<file path="src/rtl/dmem_arb_pkg.sv">
// Shared definitions for the data-RAM arbiter: FSM state encoding,
// default bus widths and the starvation-counter width helper.
package dmem_arb_pkg;

  typedef enum logic {
    IDLE  = 1'b0,
    FORCE = 1'b1
  } arb_state_e;

  localparam int DEF_ADDR_W = 6;
  localparam int DEF_DATA_W = 32;

  // Bits needed to hold 0..limit inclusive: ceil(log2(limit+1)).
  function automatic int cnt_width(input int limit);
    return $clog2(limit + 1);
  endfunction

endpackage

</file>
<file path="src/rtl/dmem_arbiter_starve_timer.sv">
// Saturating count of consecutive denied debug cycles. The count clears on
// any grant or on any cycle without a request. expire flags the denial that
// brings the count to STARVE_LIMIT, so the next cycle can be a forced slot.
module starve_timer
  import dmem_arb_pkg::*;
#(
  parameter int STARVE_LIMIT = 8
) (
  input  logic clk,
  input  logic reset,
  input  logic req,
  input  logic gnt,
  output logic expire
);

  localparam int CNT_W = cnt_width(STARVE_LIMIT);
  localparam logic [CNT_W-1:0] LIMIT = CNT_W'(STARVE_LIMIT);
  localparam logic [CNT_W-1:0] LAST  = CNT_W'(STARVE_LIMIT - 1);

  logic [CNT_W-1:0] cnt_q, cnt_d;
  logic             denied;

  assign denied = req & ~gnt;
  assign expire = denied & (cnt_q == LAST);

  // Next count: clear unless denied, otherwise count up and hold at the limit.
  always_comb begin
    cnt_d = cnt_q;
    if (!denied) begin
      cnt_d = '0;
    end else if (cnt_q != LIMIT) begin
      cnt_d = cnt_q + 1'b1;
    end
  end

  // Counter register.
  always_ff @(posedge clk) begin
    if (reset) begin
      cnt_q <= '0;
    end else begin
      cnt_q <= cnt_d;
    end
  end

endmodule

</file>
<file path="src/rtl/dmem_arbiter.sv">
// Single-port data-RAM arbiter between the MEM stage and a debug/loader port.
// The CPU has priority; debug is served on cycles where the MEM stage does
// not touch memory. With DMEM_ARB_FAIR_EN defined, a starvation timer forces
// a one-cycle debug slot and freezes the pipeline via cpu_stall. Without it,
// CPU priority is strict and cpu_stall stays low.
module dmem_arbiter
  import dmem_arb_pkg::*;
#(
  parameter int ADDR_W       = DEF_ADDR_W,
  parameter int DATA_W       = DEF_DATA_W,
  parameter int STARVE_LIMIT = 8
) (
  input  logic              clk,
  input  logic              reset,
  input  logic              cpu_mem_active,
  input  logic              cpu_we,
  input  logic [ADDR_W-1:0] cpu_addr,
  input  logic [DATA_W-1:0] cpu_wdata,
  output logic [DATA_W-1:0] cpu_rdata,
  output logic              cpu_stall,
  input  logic              dbg_req,
  input  logic              dbg_we,
  input  logic [ADDR_W-1:0] dbg_addr,
  input  logic [DATA_W-1:0] dbg_wdata,
  output logic              dbg_gnt,
  output logic              dbg_rvalid,
  output logic [DATA_W-1:0] dbg_rdata,
  output logic [ADDR_W-1:0] ram_a,
  output logic [DATA_W-1:0] ram_d,
  output logic              ram_we,
  input  logic [DATA_W-1:0] ram_spo
);

  if (STARVE_LIMIT < 1 || STARVE_LIMIT > 255) begin : g_bad_limit
    $error("dmem_arbiter: STARVE_LIMIT must be in 1..255");
  end

  logic              force_slot;
  logic              gnt;
  logic              stall;
  logic              rvalid_q;
  logic [DATA_W-1:0] rdata_q;

`ifdef DMEM_ARB_FAIR_EN
  arb_state_e state_q, state_d;
  logic       expire;

  starve_timer #(
    .STARVE_LIMIT(STARVE_LIMIT)
  ) u_starve (
    .clk   (clk),
    .reset (reset),
    .req   (dbg_req),
    .gnt   (gnt),
    .expire(expire)
  );

  // State register.
  always_ff @(posedge clk) begin
    if (reset) begin
      state_q <= IDLE;
    end else begin
      state_q <= state_d;
    end
  end

  // Next state: a forced slot lasts exactly one cycle.
  always_comb begin
    state_d = state_q;
    unique case (state_q)
      IDLE:    if (expire) state_d = FORCE;
      FORCE:   state_d = IDLE;
      default: state_d = IDLE;
    endcase
  end

  assign force_slot = (state_q == FORCE);
`else
  assign force_slot = 1'b0;
`endif

  // Grant decision; a forced slot pre-empts the CPU and stalls it if active.
  always_comb begin
    gnt   = 1'b0;
    stall = 1'b0;
    if (!reset) begin
      if (force_slot && dbg_req) begin
        gnt   = 1'b1;
        stall = cpu_mem_active;
      end else if (!cpu_mem_active && dbg_req) begin
        gnt   = 1'b1;
      end
    end
  end

  // RAM pin mux; all pins idle at zero while in reset.
  always_comb begin
    ram_a  = '0;
    ram_d  = '0;
    ram_we = 1'b0;
    if (!reset) begin
      if (gnt) begin
        ram_a  = dbg_addr;
        ram_d  = dbg_wdata;
        ram_we = dbg_we;
      end else begin
        ram_a  = cpu_addr;
        ram_d  = cpu_wdata;
        ram_we = cpu_we & cpu_mem_active;
      end
    end
  end

  // Capture debug read data at the grant edge; rvalid pulses for one cycle.
  always_ff @(posedge clk) begin
    if (reset) begin
      rvalid_q <= 1'b0;
      rdata_q  <= '0;
    end else begin
      rvalid_q <= gnt & ~dbg_we;
      if (gnt && !dbg_we) begin
        rdata_q <= ram_spo;
      end
    end
  end

  assign dbg_gnt    = gnt;
  assign cpu_stall  = stall;
  assign dbg_rvalid = rvalid_q;
  assign dbg_rdata  = rdata_q;
  assign cpu_rdata  = ram_spo;

endmodule
</file>
<file path="config.mk">
export PLATFORM = ihp-sg13g2
export DESIGN_NAME = dmem_arbiter
export DESIGN_NICKNAME = d
export VERILOG_FILES = /design/src/rtl/dmem_arb_pkg.sv /design/src/rtl/dmem_arbiter_starve_timer.sv /design/src/rtl/dmem_arbiter.sv
export SDC_FILE = /design/constraint.sdc
export NUM_CORES = 1
export LEC_CHECK = 0
export ABC_AREA = 1
export BUFFER_PORTS_ARGS = -buffer_cell sg13g2_buf_2
export CAP_MARGIN = 0
export CORE_MARGIN = 25
export CORE_UTILIZATION = 40
export CTS_CLUSTER_SIZE = 4
export DETAILED_ROUTE_END_ITERATION = 8
export HOLD_SLACK_MARGIN = 0.06
export PLACE_DENSITY = 0.86
export SKIP_CTS_REPAIR_TIMING = 1
export SYNTH_ARGS = -nofsm -noshare
export SYNTH_HDL_FRONTEND = slang
export SYNTH_SLANG_ARGS = --single-unit
</file>
<file path="constraint.sdc">
create_clock -name clk -period 1.7 [get_ports clk]
set_clock_uncertainty 0.1 [all_clocks]
set_input_delay 0 -clock clk [delete_from_list [all_inputs] [get_ports clk]]
set_output_delay 0 -clock clk [all_outputs]
set_load 0.02 [all_outputs]
</file>
# ---- Word-level counts from Yosys, hierarchy flattened
# Cells that the tools add are included.
dict set report op_classes {
  mux 8
  bitwise 3
  n_reduce_logical 4
}
# cell count
set ops {}
lappend ops {{$mux 32} 2}
lappend ops {{$mux 6} 2}
lappend ops {{$mux 1} 4}
lappend ops {{$and 1x1->1} 2}
lappend ops {{$logic_and 1x1->1} 2}
lappend ops {{$logic_not 1->1} 2}
lappend ops {{$not 1->1} 1}
dict set report word_totals {
  reg_bits 33
  out_inout_bits 106
  wordCells 17
}

# ---- Logic depth before layout (Yosys ltp)
# Gate-level depths: netlist of run 1.
dict set report logic_depth {
  ltp_word 6
  depth_mapped 7
  mapped_depth_nobuf 5
}

# ---- Worst setup path before layout of run 1
# No wires, ideal clock.
dict set report synth_path {
  path_kind {input -> register}
  startpoint {input reset}
  endpoint {register rdata_q[10] (netlist: dbg_rdata[10])}
  setup_time_ps 118
  t_arrival_ps 546
  t_required_ps 1482
  slack_ps 936
  stages 5
  n_path_buf 2
  path_cell_list {buf_8 > nor3_2 > buf_8 > nand3_1 > nand2_1}
}
dict set report synth_via {
  elab_chain_len 2
}
# item line_no
set synth_rtl {}
lappend synth_rtl {{start: declaration} dmem_arbiter.sv:14} ;# input logic reset,
lappend synth_rtl {{$mux 1} dmem_arbiter.sv:86} ;# if (!reset) begin
lappend synth_rtl {{named net dbg_gnt} dmem_arbiter.sv:25} ;# output logic dbg_gnt,
lappend synth_rtl {{$logic_and 1x1->1} dmem_arbiter.sv:121} ;# if (gnt && !dbg_we) begin
lappend synth_rtl {{end signal: assignment} dmem_arbiter.sv:122} ;# rdata_q <= ram_spo;
lappend synth_rtl {{end: declaration} dmem_arbiter.sv:42} ;# logic [DATA_W-1:0] rdata_q;
# The timed path passes the listed nets, and every way through them passes these cells.
# A chain may end at the register's enable or synchronous reset.

# ---- Final worst setup path of run 1
dict set report layout_path {
  startpoint {input dbg_req}
  endpoint {output ram_a[0]}
}
dict set report layout_via {
  elab_chain_len 5
}
# item line_no
set layout_rtl {}
lappend layout_rtl {{start: declaration} dmem_arbiter.sv:21} ;# input logic dbg_req,
lappend layout_rtl {{$logic_and 1x1->1} dmem_arbiter.sv:90} ;# end else if (!cpu_mem_active && dbg_req) begin
lappend layout_rtl {{$mux 1} dmem_arbiter.sv:90}
lappend layout_rtl {{$mux 1} dmem_arbiter.sv:86}
lappend layout_rtl {{$mux 6} dmem_arbiter.sv:102} ;# if (gnt) begin
lappend layout_rtl {{$mux 6} dmem_arbiter.sv:101} ;# if (!reset) begin
lappend layout_rtl {{end: declaration} dmem_arbiter.sv:28} ;# output logic [ADDR_W-1:0] ram_a,
# Every way passes these cells.

==> results of run 1 <==
==> kinds of logic (layout without fill, tap and decap cells) <==
logic type / Yosys count / count (layout) / share of synthesized area
buffers and inverters: 64 / 310 / 0.129
other: 2 / 34 / 0.00349
AO/OA/AOI/OAI: 1 / 1 / 0.00261
flip-flops: 33 / 33 / 0.388
AND/OR/NAND/NOR: 246 / 246 / 0.477
==> tightest hold or removal path, delay by kind of cell <==
family / cells / cell delay, ns
and+or+nand+nor: 3 / 0.19
buffers and inverters: 2 / 0.18
==> Yosys cell counts (all sizes together) <==
library cell	count
buf	59
nand3	33
inv	5
tiehi	1
nor2b	32
tielo	1
a22oi	1
nor2	78
dfrbpq	33
nand2	64
nor3	39
==> layer usage <==
layer	wire length, µm	vias up
Metal5	0	-
Metal3	7980	63
Metal4	329	0
Metal1	-	1600
Metal2	8240	1343
==> worst max path at each step <==
stage | start | end
CTS | dbg_req | ram_a[0]
global route | dbg_req | ram_a[0]
floorplan | reset | dbg_rdata[10]$_SDFFE_PP0P_
global placement | cpu_mem_active | ram_a[3]
finish | dbg_req | ram_a[0]
detailed placement | dbg_req | ram_a[0]
==> power by group through the flow <==
stage | registers, mW | logic, mW | clock network [mW]
floorplan | 1.11 | 0.197 | 0
global placement | 1.10 | 0.405 | 0
detailed placement | 1.10 | 0.413 | 0
CTS | 1.09 | 0.415 | 0.406
global route | 1.09 | 0.500 | 0.446
finish | 1.09 | 0.465 | 0.396
==> cell type report <==
class	count	area, µm²	area share
clock buffer	9	131	0.0190
clock inverter	7	38.1	0.00555
inverter	5	29.0	0.00423
multi-input combinational	247	2000	0.291
sequential	33	1620	0.236
tie	34	247	0.0360
timing repair buffer	289	2800	0.409
==> registers in the layout, summed over array words and instances (netlist names) <==
name,cells
dbg_rvalid,1
dbg_rdata,32
==> metrics by stage <==
step / power (mW) / cell area (µm²) / cells / setup WS [ns] / hold WS, ns
finish: 1.95 / 6860 / 624 / 0.517 / 0.0691
global route: 2.04 / 6860 / 624 / 0.410 / 0.0838
CTS: 1.91 / 6310 / 590 / 0.524 / -0.158
detailed placement: 1.52 / 6140 / 574 / 0.534 / 0.0524
global placement: 1.51 / 6140 / 574 / 0.571 / 0.0524
floorplan: 1.31 / 4400 / 378 / 0.936 / -0.00860
==> results.cfg, run 1 <==
[clock_network]
clock_path_buffers = 2
cts_tree = done
cts_root_buf = buf_4
insertion_delay_ns = 0.22
cts_buffers = 9
htree_levels = 3
clk_pin_slew_ns = 0.04
cts.sinks = 33

[global_routing]
grtUsagemetal4 = 0
grt_pass1_wl_um = 21900
grt_pass1_vias = 2898
use_metal3 = 0.157
busiest_layer = Metal2
grtUsageTotal = 0.0873
gr-usage-metal2 = 0.196
grt_remaining_overflow = 0
antenna_found_initial = 0
grt_max_degree = 9

[setup_path]
reg2reg_depth = 3
critical_path.slowest_cell = buf_1
worst-path-buf-inv = 7
worstSetupPathDepth = 10
crit_chain = buf_2 -> inv_2 -> nor2_2 -> buf_1 -> inv_1 -> buf_1 -> buf_1 -> nor2_1 -> nor3_1 -> buf_2
arrival_ns = 1.08
cpPeakStageDelay_ns = 0.17
crit_fanout = 7
crit_type = in2out
end_kind = primary output
reg2reg_from = dbg_rdata[21]$_SDFFE_PP0P_
start_kind = primary input
cp_data_required_time_ns = 1.60
ff2ff_setup_slack_ns = 1.07
r2r_end = dbg_rdata[21]$_SDFFE_PP0P_
crit_family = buffers and inverters
crit_top_cell = buf_1

[logic_synthesis]
ys_seq_elements = 33
syn_area_um2 = 4160
yosysSeqAreaShare = 0.388
yosysTopAreaCell = dfrbpq_1
synth_cell_type_count = 16
avgSynthCellArea_um2 = 12.0
synth_cells = 346
synth_top_area_share = 0.388
ys_warn_count = 1
synthTopCellsByArea = dfrbpq_1 39%, nor2_1 13%, nand2_1 11%, nor3_1 8.3%, buf_1 8.2%

[layout]
layout-drive-gt1-share = 0.370
nets = 733
num_antenna_cells = 0
areaGrowthSynthToFinish_pct = 64.7
nFillCells = 526
fin_util = 0.689
most-common-layout-cells = 219 x buf_2, 77 x nor2_1, 64 x nand2_1, 38 x nor3_1, 36 x buf_1
final_common_cell = buf_2

[floorplan]
dieHeight_um = 152
core_area_um2 = 9950
dieArea_um2 = 23100
floorplan.initialDensity = 0.418
die_w_um = 152
num_tap_cells = 0
io_pins = 220
num_rows = 26

[drt]
num_vias = 3006
wl_um = 16600
firstDrtPassIters = 4
routedWlPerCell_um = 26.5
drtIter0Drc = 204
ant_nets = 0
drcViolationCount = 0
via_per_inst = 4.82

[min_path]
holdPathStages = 5
hold_path_startpoint = cpu_mem_active
hold_end = dbg_rdata[1]$_SDFFE_PP0P_
hp-class = in2reg

[timing]
setup_viol = 0
max-slew-margin-rel = 0.879
grt_setup_unrepaired = false
post-route-period-util = 0.696
finalHoldViolations = 0
post-route-min-period_ns = 1.18
drv_fanout = 0
worstMarginPinSlew_ns = 0.303
fmax_mhz = 845
tns_ns = 0
slew_viol_final = 0

[place]
port_buffers = 218
place.gp.congestion = 0.605
dp_hpwl_um = 13900

[power_and_ir_drop]
ir_drop_mv = 3.04
seqPwrFrac = 0.559
internal-power_mw = 1.51
p_per_area_nw_per_um2 = 284
swShare = 0.227
netSwitchingPower_mw = 0.443
power_frac_clock = 0.203
p_leak_nw = 240
pwr-share-comb = 0.238

[run_status]
status = complete, no violations

[run]
cap_viol_max_count = 0
No activity file was read; power rests on OpenSTA's default activity.
==> run 2: changes to the inputs <==
--- a/config.mk
+++ b/config.mk
@@ -9,11 +9,11 @@
 export BUFFER_PORTS_ARGS = -buffer_cell sg13g2_buf_2
 export CAP_MARGIN = 0
 export CORE_MARGIN = 25
-export CORE_UTILIZATION = 40
+export CORE_UTILIZATION = 37
 export CTS_CLUSTER_SIZE = 4
 export DETAILED_ROUTE_END_ITERATION = 8
 export HOLD_SLACK_MARGIN = 0.06
-export PLACE_DENSITY = 0.86
+export PLACE_DENSITY = 0.84
 export SKIP_CTS_REPAIR_TIMING = 1
 export SYNTH_ARGS = -nofsm -noshare
 export SYNTH_HDL_FRONTEND = slang
==> constraint.sdc (replaced) <==
create_clock -name clk -period 1 [get_ports clk]
set_clock_uncertainty 0.1 [all_clocks]
set_input_delay 0 -clock clk [delete_from_list [all_inputs] [get_ports clk]]
set_output_delay 0 -clock clk [all_outputs]
set_load 0.02 [all_outputs]
==> run 2 against run 1 <==
  * Utilization down 4.5 points
  * Largest cell class unchanged
  * Highest routed layer unchanged
  * Sequential share of layout area down 0.29 points
  * First-iteration DRC count up 38%
  * Cell area up 1.2%
==> results.cfg, run 2 (synthesized netlist as in run 1, its figures left out) <==
[run_status]
status = complete, no violations

[floorplan]
dieHeight_um = 156
dieArea_um2 = 24400
floorplan.initialDensity = 0.386
die_w_um = 156
core_area_um2 = 10800
num_tap_cells = 0
io_pins = 220
num_rows = 27

[power_and_ir_drop]
p_leak_nw = 288
p_per_area_nw_per_um2 = 483
finalPower_mw = 3.35
ir_drop_mv = 4.62

[clock_network]
clk_pin_slew_ns = 0.04
cts_buffers = 9
cts.sinks = 33
insertion_delay_ns = 0.22
clock_path_buffers = 2
htree_levels = 3
cts_root_buf = buf_4
cts_tree = done

[timing]
worstMarginPinSlew_ns = 0.166
finalHoldViolations = 0
post-route-min-period_ns = 0.936
fmax_mhz = 1070
slew_viol_final = 0
setup_viol = 0
post-route-period-util = 0.936
setup_ws_ns = 0.0640
grt_setup_unrepaired = false
whs_ns = 0.0891
drv_fanout = 0
max-slew-margin-rel = 0.934
tns_ns = 0

[min_path]
hp-class = in2reg

[global_routing]
grt_max_degree = 9
grtUsagemetal4 = 0
antenna_found_initial = 0
gr-usage-metal2 = 0.195
use_metal3 = 0.146
grtUsageTotal = 0.0842
busiest_layer = Metal2
grt_pass1_wl_um = 21800
grt_remaining_overflow = 0
grt_pass1_vias = 2882

[layout]
nets = 739
num_antenna_cells = 0
largest_reg_flops = 32
fin_util = 0.644
most-common-layout-cells = 224 x buf_2, 77 x nor2_1, 64 x nand2_1, 38 x nor3_1, 35 x dlygate4sd3_1
final_cells = 630
layout-drive-gt1-share = 0.378
areaGrowthSynthToFinish_pct = 66.8
final_common_cell = buf_2
fin_area_um2 = 6950

[place]
place.gp.congestion = 0.670
post-place-cells = 579
placed_area_um2 = 6200
port_buffers = 218
post-place-ws_ns = 0.0617
dp_hpwl_um = 14000

[drt]
drtIter0Drc = 282
firstDrtPassIters = 4
wl_um = 17400
via_per_inst = 4.95
routedWlPerCell_um = 27.6
ant_nets = 0
drcViolationCount = 0
num_vias = 3119

[setup_path]
crit_type = in2out
cp_data_required_time_ns = 0.90
crit_chain = buf_2 -> inv_2 -> nor2_2 -> buf_2 -> buf_1 -> nor2_1 -> nor3_1 -> buf_2
start_kind = primary input
crit_fanout = 8
critical_path.slowest_cell = buf_1
crit_top_cell = buf_2
arrival_ns = 0.84
cpPeakStageDelay_ns = 0.18
end_kind = primary output

[run]
cap_viol_max_count = 0
run 2: cell types whose count changed in the layout (fill, tap and decap cells not counted), sizes merged:
cell         delta
buf             +5
dlygate4sd3     +1
run 2: area by class of cell:
type,count,area (µm²)
inverters,5,29.0
clock inverters,7,38.1
clock buffers,9,131
multi-input cells,247,2000
tie cells,34,247
repair buffers,295,2890
fillers,573,3830
flip-flops and latches,33,1620
run 2: worst max-delay path, delay by kind of cell:
family / cells / cell delay, ns
buf+inv: 5 / 0.57
simple gates: 3 / 0.27
run 2: layer usage:
metal | share of wire | up-vias | routed length [µm]
Metal4 | 0.034 | 0 | 584
Metal3 | 0.48 | 112 | 8350
Metal2 | 0.49 | 1388 | 8420
Metal5 | 0 | - | 0
Metal1 | - | 1619 | -
run 2: final timing paths:
check / depth (start not counted) / start / to / slack (ns)
max: 8 / dbg_req / ram_d[6] / 0.06
min reg2reg: 3 / dbg_rdata[19]$_SDFFE_PP0P_ / dbg_rdata[19]$_SDFFE_PP0P_ / 0.25
max reg2reg: 3 / dbg_rdata[5]$_SDFFE_PP0P_ / dbg_rdata[5]$_SDFFE_PP0P_ / 0.36
min: 6 / dbg_we / dbg_rdata[17]$_SDFFE_PP0P_ / 0.09
run 2: report_power, final:
part	internal, mW	switching, mW
logic	0.384	0.428
clock network	0.350	0.338
registers	1.84	0.0125
total	2.57	0.778
